==> config.mk <==
export PLATFORM = asap7
export DESIGN_NAME = fetch_unit
export DESIGN_NICKNAME = d
export VERILOG_FILES = /design/src/rtl/fetch_unit.sv
export SDC_FILE = /design/constraint.sdc
export NUM_CORES = 1
export LEC_CHECK = 0
export ABC_CLOCK_PERIOD_IN_PS = 430
export BUFFER_PORTS_ARGS = -buffer_cell BUFx2_ASAP7_75t_R
export CAP_MARGIN = 20
export CELL_PAD_IN_SITES_DETAIL_PLACEMENT = 0
export CELL_PAD_IN_SITES_GLOBAL_PLACEMENT = 1
export CORE_ASPECT_RATIO = 0.8
export CORE_MARGIN = 2
export CORE_UTILIZATION = 35
export CORNER = BC
export DETAILED_ROUTE_END_ITERATION = 7
export PLACE_DENSITY_LB_ADDON = 0.1
export SETUP_SLACK_MARGIN = 15.0
export SLEW_MARGIN = 5
export SYNTH_ARGS = -nofsm -noshare
export SYNTH_HDL_FRONTEND = slang
export SYNTH_SLANG_ARGS = --single-unit
export TNS_END_PERCENT = 100
==> constraint.sdc <==
# times in ps, capacitances in fF
create_clock -name clk -period 430 [get_ports clk]
set_clock_uncertainty 10 [all_clocks]
set_input_delay 64.5 -clock clk [delete_from_list [all_inputs] [get_ports clk]]
set_output_delay 64.5 -clock clk [all_outputs]
set_load 3 [all_outputs]
==> src/rtl/fetch_unit.sv <==
// fetch_unit: single-outstanding instruction fetch engine.
//
// Issues one instruction-memory read per enfetch strobe, waits for imem_ack
// (bounded by TIMEOUT cycles), loads the instruction register and advances
// the PC by one or to a branch target. A fetch that times out loads NOP and
// sets the sticky fetch_err flag.
//
// Handshake: a request is outstanding while imem_req=1. imem_req and
// imem_addr are registered and held stable until the cycle after the memory
// answers with imem_ack=1 (or the timeout fires). imem_ack/imem_rdata are
// looked at only while a request is outstanding; in any other cycle they are
// ignored.
//
// Ports:
//   clk, rst       clock, synchronous active-high reset
//   enfetch        one-cycle fetch strobe (ignored while a fetch is outstanding)
//   br_taken       redirect request, qualifies br_target
//   br_target      redirect address
//   imem_req       read request to instruction memory
//   imem_addr      read address
//   imem_ack       read data valid
//   imem_rdata     read data
//   ir, ir_valid   instruction register and its valid flag
//   pc             address of the next instruction to fetch
//   stall          high while a fetch is outstanding (this is the FSM state)
//   fetch_err      sticky timeout flag, cleared only by rst
module fetch_unit #(
  parameter int unsigned       ADDR_W   = 8,
  parameter logic [ADDR_W-1:0] RESET_PC = '0,
  parameter int unsigned       TIMEOUT  = 15,
  parameter logic [15:0]       NOP      = 16'h0000
) (
  input  logic              clk,
  input  logic              rst,
  input  logic              enfetch,
  input  logic              br_taken,
  input  logic [ADDR_W-1:0] br_target,
  output logic              imem_req,
  output logic [ADDR_W-1:0] imem_addr,
  input  logic              imem_ack,
  input  logic [15:0]       imem_rdata,
  output logic [15:0]       ir,
  output logic              ir_valid,
  output logic [ADDR_W-1:0] pc,
  output logic              stall,
  output logic              fetch_err
);

  typedef enum logic {
    S_IDLE = 1'b0,
    S_WAIT = 1'b1
  } state_t;

  // Counter value on the last WAIT cycle before the timeout fires.
  localparam logic [7:0] CNT_LAST = 8'(TIMEOUT - 1);

  state_t            state, state_d;
  logic [7:0]        cnt, cnt_d;
  logic              pend_valid, pend_valid_d;
  logic [ADDR_W-1:0] pend_target, pend_target_d;
  logic [ADDR_W-1:0] pc_d, addr_d;
  logic [15:0]       ir_d;
  logic              ir_valid_d, req_d, err_d;

  assign stall = (state == S_WAIT);

  always_comb begin
    state_d       = state;
    cnt_d         = cnt;
    pend_valid_d  = pend_valid;
    pend_target_d = pend_target;
    pc_d          = pc;
    addr_d        = imem_addr;
    ir_d          = ir;
    ir_valid_d    = ir_valid;
    req_d         = imem_req;
    err_d         = fetch_err;

    case (state)
      S_IDLE: begin
        if (br_taken) pc_d = br_target;
        if (enfetch) begin
          state_d    = S_WAIT;
          req_d      = 1'b1;
          addr_d     = pc;
          ir_valid_d = 1'b0;
          cnt_d      = 8'd0;
          // The fetch goes out at the old pc; remembering the target as a
          // pending redirect keeps completion from incrementing past it.
          if (br_taken) begin
            pend_valid_d  = 1'b1;
            pend_target_d = br_target;
          end
        end
      end

      S_WAIT: begin
        if (imem_ack || (cnt == CNT_LAST)) begin
          // Completion; an ack on the last counted cycle still wins.
          state_d      = S_IDLE;
          req_d        = 1'b0;
          ir_valid_d   = 1'b1;
          pend_valid_d = 1'b0;
          if (imem_ack) begin
            ir_d = imem_rdata;
          end else begin
            ir_d  = NOP;
            err_d = 1'b1;
          end
          // A live redirect beats the pending one.
          if (br_taken)        pc_d = br_target;
          else if (pend_valid) pc_d = pend_target;
          else                 pc_d = pc + ADDR_W'(1);
        end else begin
          cnt_d = cnt + 8'd1;
          if (br_taken) begin
            pend_valid_d  = 1'b1;
            pend_target_d = br_target;
          end
        end
      end

      default: state_d = S_IDLE;
    endcase
  end

  always_ff @(posedge clk) begin
    if (rst) begin
      state       <= S_IDLE;
      cnt         <= 8'd0;
      pend_valid  <= 1'b0;
      pend_target <= '0;
      pc          <= RESET_PC;
      imem_addr   <= '0;
      imem_req    <= 1'b0;
      ir          <= 16'h0000;
      ir_valid    <= 1'b0;
      fetch_err   <= 1'b0;
    end else begin
      state       <= state_d;
      cnt         <= cnt_d;
      pend_valid  <= pend_valid_d;
      pend_target <= pend_target_d;
      pc          <= pc_d;
      imem_addr   <= addr_d;
      imem_req    <= req_d;
      ir          <= ir_d;
      ir_valid    <= ir_valid_d;
      fetch_err   <= err_d;
    end
  end

endmodule

Word level (Yosys, flattened, before mapping)
Index checks and enable logic that the tools add are counted.
{"block": "classes", "n_bitwise": 2, "reduce_logical": 7, "n_eq_ne": 5, "mux": 26, "n_addsub": 2}
{"cell": "two-way mux 8 bit", "count": 9}
{"cell": "case mux 8 bit (2 select lines)", "count": 3}
{"cell": "adder 8 x 1 -> 8 bit, second input constant", "count": 2}
{"cell": "two-way mux 16 bit", "count": 1}
{"cell": "AND reduction 2 bit", "count": 5}
{"cell": "two-way mux 1 bit", "count": 9}
{"cell": "equality test 8 x 4 -> 1 bit, second input constant", "count": 1}
{"cell": "case mux 1 bit (2 select lines)", "count": 4}
{"cell": "inequality test 2 bit, second input constant", "count": 3}
{"cell": "AND reduction 3 bit", "count": 1}
{"cell": "inequality test 2 x 1 -> 1 bit, second input constant", "count": 1}
{"cell": "NOT 1 bit", "count": 2}
{"cell": "logical OR 1 bit", "count": 1}
{"block": "word_totals", "reg_bits": 53, "inputBits": 29, "out_inout_bits": 36}

Depth between registers and ports, before layout
Gate-level depths: netlist of the first run.
{"block": "depth", "ltp_word": 5, "mapped_depth": 7, "depth_no_buf": 5}

Least setup slack after synthesis of the first run
Ideal clock, no wire load.
{"block": "synth_timing", "path_type": "input to register", "startpoint": "in br_taken", "endpoint": "reg pc[5]", "setup_slack_ps": 219.2, "required_ps": 406.8, "arrival_ps": 187.7, "path_stages": 7, "n_path_buf": 2, "path_cell_list": "BUFx6f > OR2x2 > BUFx6f > OR5x1 > OA211x2 > AND4x1 > AOI211x1"}
{"block": "synth_between", "elab_chain_len": 3, "elab_cells_between_ends": 5}
{"item": "start, declared", "line_no": "36", "source": "input logic br_taken,"}
{"item": "two-way mux 8 bit", "line_no": "111", "source": "if (br_taken) pc_d = br_target;"}
{"item": "two-way mux 8 bit", "line_no": "98", "source": "if (imem_ack || (cnt == CNT_LAST)) begin"}
{"item": "case mux 8 bit (2 select lines)", "line_no": "79", "source": "case (state)"}
{"item": "end signal, assigned", "line_no": "144", "source": "pc <= pc_d;"}
{"item": "end, declared", "line_no": "44", "source": "output logic [ADDR_W-1:0] pc,"}
Parallel ways exist; a longest one is shown, timed or not. The select of a mux whose other input is x is not followed.
A chain may end at the register's enable or synchronous reset.

Worst setup path after layout of the first run
{"block": "layout_timing", "startpoint": "reg state (netlist: stall)", "endpoint": "reg pend_target[5]"}
{"block": "layout_between", "elab_chain_len": 3, "elab_cells_between_ends": 5}
{"item": "start, declared", "line_no": "57", "source": "state_t state, state_d;"}
{"item": "start signal, assigned", "line_no": "140", "source": "state <= state_d;"}
{"item": "NOT 1 bit (no line)"}
{"item": "inequality test 2 bit (no line)"}
{"item": "AND reduction 2 bit (no line)"}
{"item": "end signal, assigned", "line_no": "143", "source": "pend_target <= pend_target_d;"}
{"item": "end, declared", "line_no": "60", "source": "logic [ADDR_W-1:0] pend_target, pend_target_d;"}
Parallel ways exist; a longest one is shown, timed or not.

==> out/qor.txt, run 1 <==
TritonCTS clock tree: built
Horizontal die dimension: 15.5 um
Total area of sequential cells: 15.5 um2
Switching share of total power: 28.5%
Post-CTS Resized: 0
WL final: 862 um
Cell-internal power: 0.282 mW
Number of nets with antenna violations after detailed routing: 0
Dominant cells by area after synthesis: DFFHQNx1_ASAP7_75t_R (42%), OA211x2_ASAP7_75t_R (7.9%), INVx1_ASAP7_75t_R (6.7%)
Crit path arrival time: 263 ps
Cell count after synthesis: 287
Unrepaired setup endpoints after global routing: no
Clock Pin Slew Worst Setup and Hold Paths: 23 ps
Yosys warnings: 1
Ordered cell list for the critical path: NAND2x1, AO21x1, AOI211x1
Die extent in y: 13.2 um
Syn Nets: 316
Setup crit start kind: flip-flop
Initial core utilization: 36.3%
Data required time of the critical path: 461 ps
Setup Fix Bufs, Post-CTS: 0
Port bufs: 64
Logic gate share of total power: 18.1%
Run status: finished, final reports clean
Maximum fanout along the worst path: 28
Async set-or-reset flop fraction in the synthesized netlist: 0%
Maximum buffer depth of the clock tree: 2
Post-route cell area: 43.1 um2
Clock network power share: 29.1%
Final setup violation count: 0
Die area: 205 um2
Detail-routed net length per standard cell: 2.11 um
Top FF cell, synth: DFFHQNx1_ASAP7_75t_R
Hold violation total from the final report: 0
Part of the Yosys area used for sequential elements: 41.7%
Number of cell rows: 33
Remaining Overflow, GRT: 0
Global-route wire length before repair: 1330 um
Min cycle time layout: 233 ps
Fraction of the cycle the final worst path needs: 54.1%
Slew margin rel.: 48.5%
Total count of max-transition violations in the final report: 0
Post-detailed-route via-to-cell ratio: 6.67
Avg Inst Size Synth: 0.129 um2
Class of the tightest hold or removal check: input port to flip-flop
IO Count: 65
Largest net degree at the start of global routing: 29
Total Neg Setup Slack: 0 ps
M2 Wirelength: 450 um
H-Tree Level Count: 2
Summed instance area of the synthesized netlist: 37.0 um2
Slew @ Worst Pin: 165 ps
Seq cells post-synth: 53
Achievable clock frequency: 4.30 GHz
Count of inserted antenna diode cells: 0
Remaining DRCs: 0
Clock sink count: 53
Standard cell with the maximum stage delay on the critical path: NAND2x1_ASAP7_75t_R
Via count of the first global-routing pass: 2,358
Multi-input logic area: 17.6 um2
Power density over cell area: 9160 nW/um2
Number of optimization iterations in the first detailed-route pass: 4
Quantity of hold-fixing buffers added after cts: 0
Total of max-cap violations: 0
Final #Nets: 370
Sum of buffers and inverters on the critical path: 0
Area of the placeable core: 102 um2
Clock latency on the worst-skew pair: 45 ps
Standard cell area after detailed placement: 42.2 um2
Weighted congestion at the end of routability-driven global placement: 0.538
Area share of the largest cell type after synthesis: 41.7%
Share of cells above drive strength 1: 34.2%
Max incr delay on CP: 79 ps
Part of the total power dissipated in sequential elements: 52.8%
Leakage dissipation: 24.3 nW
Area growth from synthesis to layout: 16.4%
CTS Buf Count: 5
Clk root buf: BUFx4_ASAP7_75t_R
Net switching power figure: 0.113 mW
Number of different library cells in the post-synthesis netlist: 28
M4 WL: 71 um
Fill count: 534
Combined global-route utilization of all metal layers: 5.04%
Detailed placer's ending HPWL: 641 um
Yosys top cell by area: DFFHQNx1_ASAP7_75t_R
M3 Routed Length: 315 um
CP Class: flip-flop to flip-flop
Critical path's top delay family: simple AND/OR/NAND/NOR gates
Worst VDD drop: 2020 uV
Worst setup EP type: flip-flop
DRC violation total after the first TritonRoute iteration: 53
Routed vias: 2,721
power groups by stage:
stage | registers (mW) | clock network [mW] | logic [mW]
6_report | 0.208 | 0.115 | 0.0717
5_1_grt | 0.209 | 0.122 | 0.0758
4_1_cts | 0.209 | 0.117 | 0.0725
3_5_place_dp | 0.216 | 0 | 0.0723
3_3_place_gp | 0.216 | 0 | 0.0722
2_1_floorplan | 0.213 | 0 | 0.0563
per-stage QoR:
step / hold slack (ps) / utilization, % / power (mW) / std cells / setup slack, ps
4_1_cts: 18.2 / 42.3 / 0.399 / 408 / 200
3_3_place_gp: 29.3 / 41.3 / 0.288 / 400 / 160
5_1_grt: 16.5 / 42.3 / 0.407 / 408 / 190
2_1_floorplan: 27.9 / - / 0.270 / 287 / 219
3_5_place_dp: 29.4 / 41.3 / 0.288 / 400 / 157
6_report: 19.4 / 42.3 / 0.395 / 408 / 197
worst reg2reg max path, delay by kind of cell (launching register included):
family	cells	stage delay (ps)
and+or+nand+nor	1	80
AOI/OAI and AO/OA	2	80
DFF	1	60
cells in the mapped netlist, types with 2 or more instances:
cell	instances
AND4x1_ASAP7_75t_R	7
OA21x2_ASAP7_75t_R	10
BUFx6f_ASAP7_75t_R	3
AND2x2_ASAP7_75t_R	4
AOI211x1_ASAP7_75t_R	12
AOI221x1_ASAP7_75t_R	2
DFFHQNx1_ASAP7_75t_R	53
AOI21x1_ASAP7_75t_R	2
OR2x2_ASAP7_75t_R	3
AND5x1_ASAP7_75t_R	5
OR3x1_ASAP7_75t_R	8
OR4x1_ASAP7_75t_R	3
OAI21x1_ASAP7_75t_R	2
OA211x2_ASAP7_75t_R	25
NOR2x1_ASAP7_75t_R	9
BUFx3_ASAP7_75t_R	2
INVx1_ASAP7_75t_R	57
AO32x1_ASAP7_75t_R	2
AND3x1_ASAP7_75t_R	6
NAND2x1_ASAP7_75t_R	18
AO21x1_ASAP7_75t_R	20
BUFx2_ASAP7_75t_R	12
AO22x1_ASAP7_75t_R	16
OR5x1_ASAP7_75t_R	2
kinds of logic (layout without fill, tap and decap cells):
group | count (synthesis) | count (layout) | synth area share [%]
AND/OR/NAND/NOR | 66 | 66 | 16.7
XOR/XNOR | 2 | 2 | 0.866
AO/OA/AOI/OAI | 92 | 92 | 29.9
flip-flops | 53 | 53 | 41.7
buffers and inverters | 74 | 129 | 10.7
layer usage:
| layer | vias up | part of all wire, % | global-route usage (%) |
|---|---|---|---|
| M1 | 1103 | - | - |
| M2 | 1435 | 52 | 14.1 |
| M3 | 154 | 37 | 7.37 |
| M4 | 29 | 8.2 | 2.09 |
| M5 | 0 | 2.9 | 1.32 |
| M6 | 0 | 0 | 0 |
| M7 | - | 0 | 0 |
path summary, 6_finish.rpt:
check	from	to	slack (ps)	cells after the start
max	stall	pend_target[5]	197	3
min	imem_rdata[11]	ir[11]	19	2
max reg2reg	stall	pend_target[5]	197	3
min reg2reg	pend_target[0]	pend_target[0]	29	1
cells in the final DEF, fill, tap and decap left out:
master	instances
AND2x2_ASAP7_75t_R	4
AND3x1_ASAP7_75t_R	6
AND4x1_ASAP7_75t_R	7
AND5x1_ASAP7_75t_R	5
AO21x1_ASAP7_75t_R	20
AO21x2_ASAP7_75t_R	1
AO22x1_ASAP7_75t_R	16
AO32x1_ASAP7_75t_R	2
AOI211x1_ASAP7_75t_R	12
AOI21x1_ASAP7_75t_R	2
AOI221x1_ASAP7_75t_R	2
BUFx12_ASAP7_75t_R	1
BUFx2_ASAP7_75t_R	64
BUFx4_ASAP7_75t_R	5
BUFx4f_ASAP7_75t_R	1
DFFHQNx1_ASAP7_75t_R	53
INVx1_ASAP7_75t_R	57
INVx5_ASAP7_75t_R	1
NAND2x1_ASAP7_75t_R	18
NOR2x1_ASAP7_75t_R	9
NOR3x1_ASAP7_75t_R	1
OA211x2_ASAP7_75t_R	25
OA21x2_ASAP7_75t_R	10
OAI21x1_ASAP7_75t_R	2
OR2x2_ASAP7_75t_R	3
OR3x1_ASAP7_75t_R	8
OR4x1_ASAP7_75t_R	3
OR5x1_ASAP7_75t_R	2
XNOR2x2_ASAP7_75t_R	1
XOR2x2_ASAP7_75t_R	1
area by class of cell:
cell class                 instances  share of cell area, %
clock buffer                       7                   2.00
tap                               66                   4.46
multi-input combinational        160                   40.9
timing repair buffer              64                   10.8
sequential                        53                   35.8
inverter                          57                   5.78
clock inverter                     1                  0.237
flip-flops by register name, summed over array words and instances (netlist names), 8 cells and up:
name and flops:
cnt 8, pc 8, imem_addr 8, pend_target 8, ir 16
Power figures use the tool's default switching activity.
==> run 2, diff against run 1 <==
- ABC_CLOCK_PERIOD_IN_PS: 430 -> 220
- clock period: 430 -> 220 ps (I/O delays scaled with it)
==> run 2 against run 1 <==
Against the previous run:
- worst hold slack lost 14 ps
- register-to-register slack worse by 180 ps
- cell count increased by 11%
- sequential cell count is the same
- sequential share of layout area fell by 3.0 points
- critical path depth increased by 3
- fmax up 16%
- count of clock-buffer cells in the layout stayed put
- total power up 120%
- setup slack worse by 180 ps
- die area unchanged
- largest cell class unchanged
==> out/qor.txt, run 2 (synthesis results as in run 1) <==
Port bufs: 64
Final setup violation count: 0
Smallest setup slack after layout: 19.7 ps
Area of the placeable core: 102 um2
Ordered cell list for the critical path: BUFx3, OR2x2, OR5x1, OA211x2, AND4x1, AOI211x1
Global-route wire length before repair: 1360 um
TritonCTS clock tree: built
Uppermost layer routed: M5
Biggest register: ir
Class of the tightest hold or removal check: input port to flip-flop
WL final: 877 um
Horizontal die dimension: 15.5 um
Achievable clock frequency: 4.99 GHz
Setup crit start kind: flip-flop
Post-detailed-route via-to-cell ratio: 6.50
IO Count: 65
CP Class: flip-flop to flip-flop
Final #Nets: 414
Worst setup EP type: flip-flop
Critical path startpoint: stall
Depth of the most critical reg-to-reg path: 6
Total Neg Setup Slack: 0 ps
M4 WL: 82 um
Data required time of the critical path: 243 ps
H-Tree Level Count: 2
Clk root buf: BUFx4_ASAP7_75t_R
Fraction of the cycle the final worst path needs: 91.0%
Worst VDD drop: 3920 uV
Total count of max-transition violations in the final report: 0
Critical path's top delay family: simple AND/OR/NAND/NOR gates
Weighted congestion at the end of routability-driven global placement: 0.553
Clock latency on the worst-skew pair: 46 ps
Die extent in y: 13.2 um
Count of inserted antenna diode cells: 0
Remaining Overflow, GRT: 0
Max incr delay on CP: 42 ps
Pre-CTS WS: 9.80 ps
Clock Pin Slew Worst Setup and Hold Paths: 24 ps
Die area: 205 um2
Via count of the first global-routing pass: 2,554
Min cycle time layout: 200 ps
Remaining DRCs: 0
Highest-count cells in the layout ignoring fill and taps: BUFx2_ASAP7_75t_R (96), INVx1_ASAP7_75t_R (57), DFFHQNx1_ASAP7_75t_R (53)
Slew @ Worst Pin: 81.7 ps
Number of nets with antenna violations after detailed routing: 0
Detail-routed net length per standard cell: 1.94 um
Total of max-cap violations: 0
Destination of the critical timing path: pc[5]
Cell depth of the worst setup path: 6
Clock sink count: 53
RR Startpoint: stall
Maximum fanout along the worst path: 8
Leakage dissipation: 27.6 nW
Reg2reg end: pc[5]
Largest net degree at the start of global routing: 20
Share of cells above drive strength 1: 42.2%
Maximum buffer depth of the clock tree: 2
Initial core utilization: 36.3%
Crit path arrival time: 224 ps
M3 Routed Length: 331 um
Detailed placer's ending HPWL: 661 um
Fill count: 527
M2 Wirelength: 440 um
Area growth from synthesis to layout: 26.9%
Sum of buffers and inverters on the critical path: 1
Slew margin rel.: 74.5%
Slack of the worst reg-to-reg path: 20 ps
Leading cell type in the layout, fill and taps excluded: BUFx2_ASAP7_75t_R
Run status: finished, final reports clean
Hold violation total from the final report: 0
Routed vias: 2,938
DRC violation total after the first TritonRoute iteration: 49
Power density over cell area: 18,100 nW/um2
Number of optimization iterations in the first detailed-route pass: 4
Max reg flops: 16
Number of cell rows: 33
Unrepaired setup endpoints after global routing: no
CTS Buf Count: 5
Combined global-route utilization of all metal layers: 5.10%
Standard cell with the maximum stage delay on the critical path: DFFHQNx1_ASAP7_75t_R
## run 2: changes by cell type in the layout (fill, tap and decap cells not counted), sizes merged
cell,delta
BUF,+44
## run 2: how the worst min path moves through the flow
stage | start | endpoint | slack [ps] | cells past startpoint
2_1_floorplan | imem_rdata[0] | ir[0] | 26 | 1
3_3_place_gp | pend_target[0] | pend_target[0] | 30 | 1
3_5_place_dp | pend_target[0] | pend_target[0] | 30 | 1
4_1_cts | br_target[4] | pend_target[4] | 4 | 4
5_1_grt | br_target[4] | pend_target[4] | 4 | 4
6_report | br_target[3] | pend_target[3] | 5 | 4
## run 2: metrics by stage
step	power (mW)	hold slack, ps	utilization [%]	std cells	cell area (um2)
floorplan	0.527	25.6	-	287	37.0
global placement	0.569	29.9	42.3	411	43.2
detailed placement	0.569	30.0	42.3	411	43.2
CTS	0.852	4.21	45.9	451	46.8
global route	0.875	4.49	46.1	452	47.0
finish	0.849	5.49	46.1	452	47.0
## run 2: cell type report
| cell class | count | area, um2 | share of cell area [%] |
|---|---|---|---|
| Clock inverter | 1 | 0.117 | 0.248 |
| Tap cell | 66 | 1.92 | 4.09 |
| Multi-Input combinational cell | 160 | 17.7 | 37.6 |
| Clock buffer | 7 | 1.18 | 2.51 |
| Sequential cell | 53 | 15.5 | 32.9 |
| Inverter | 57 | 2.49 | 5.30 |
| Timing Repair Buffer | 108 | 8.16 | 17.4 |
## run 2: worst register-to-register path: stages (launching register included)
cell	delay, ps
DFFHQNx1_ASAP7_75t_R	42
BUFx3_ASAP7_75t_R	22
OR2x2_ASAP7_75t_R	28
OR5x1_ASAP7_75t_R	34
OA211x2_ASAP7_75t_R	28
AND4x1_ASAP7_75t_R	15
AOI211x1_ASAP7_75t_R	10
## run 2: layer usage
metal | global-route usage [%] | up-vias
M1 | - | 1191
M2 | 14.0 | 1531
M3 | 7.48 | 184
M4 | 2.30 | 32
M5 | 1.36 | 0
M6 | 0 | 0
M7 | 0 | -
## run 2: repair_timing
action / 4_1_cts / 5_1_grt
endpoints found under the hold margin: 16 / 0
cloned: 0 / 0
hold buffers: 32 / 0
setup buffers: 0 / 1
gates resized for setup: 1 / 1
endpoints found under the setup margin: 5 / 5
pin swaps: 0 / 2
## run 2: where the power goes
group	internal (mW)	leakage, nW	switching (mW)
Clock	0.151	1.16	0.132
Sequential	0.388	8.63	0.0146
Combinational	0.0776	17.8	0.0866
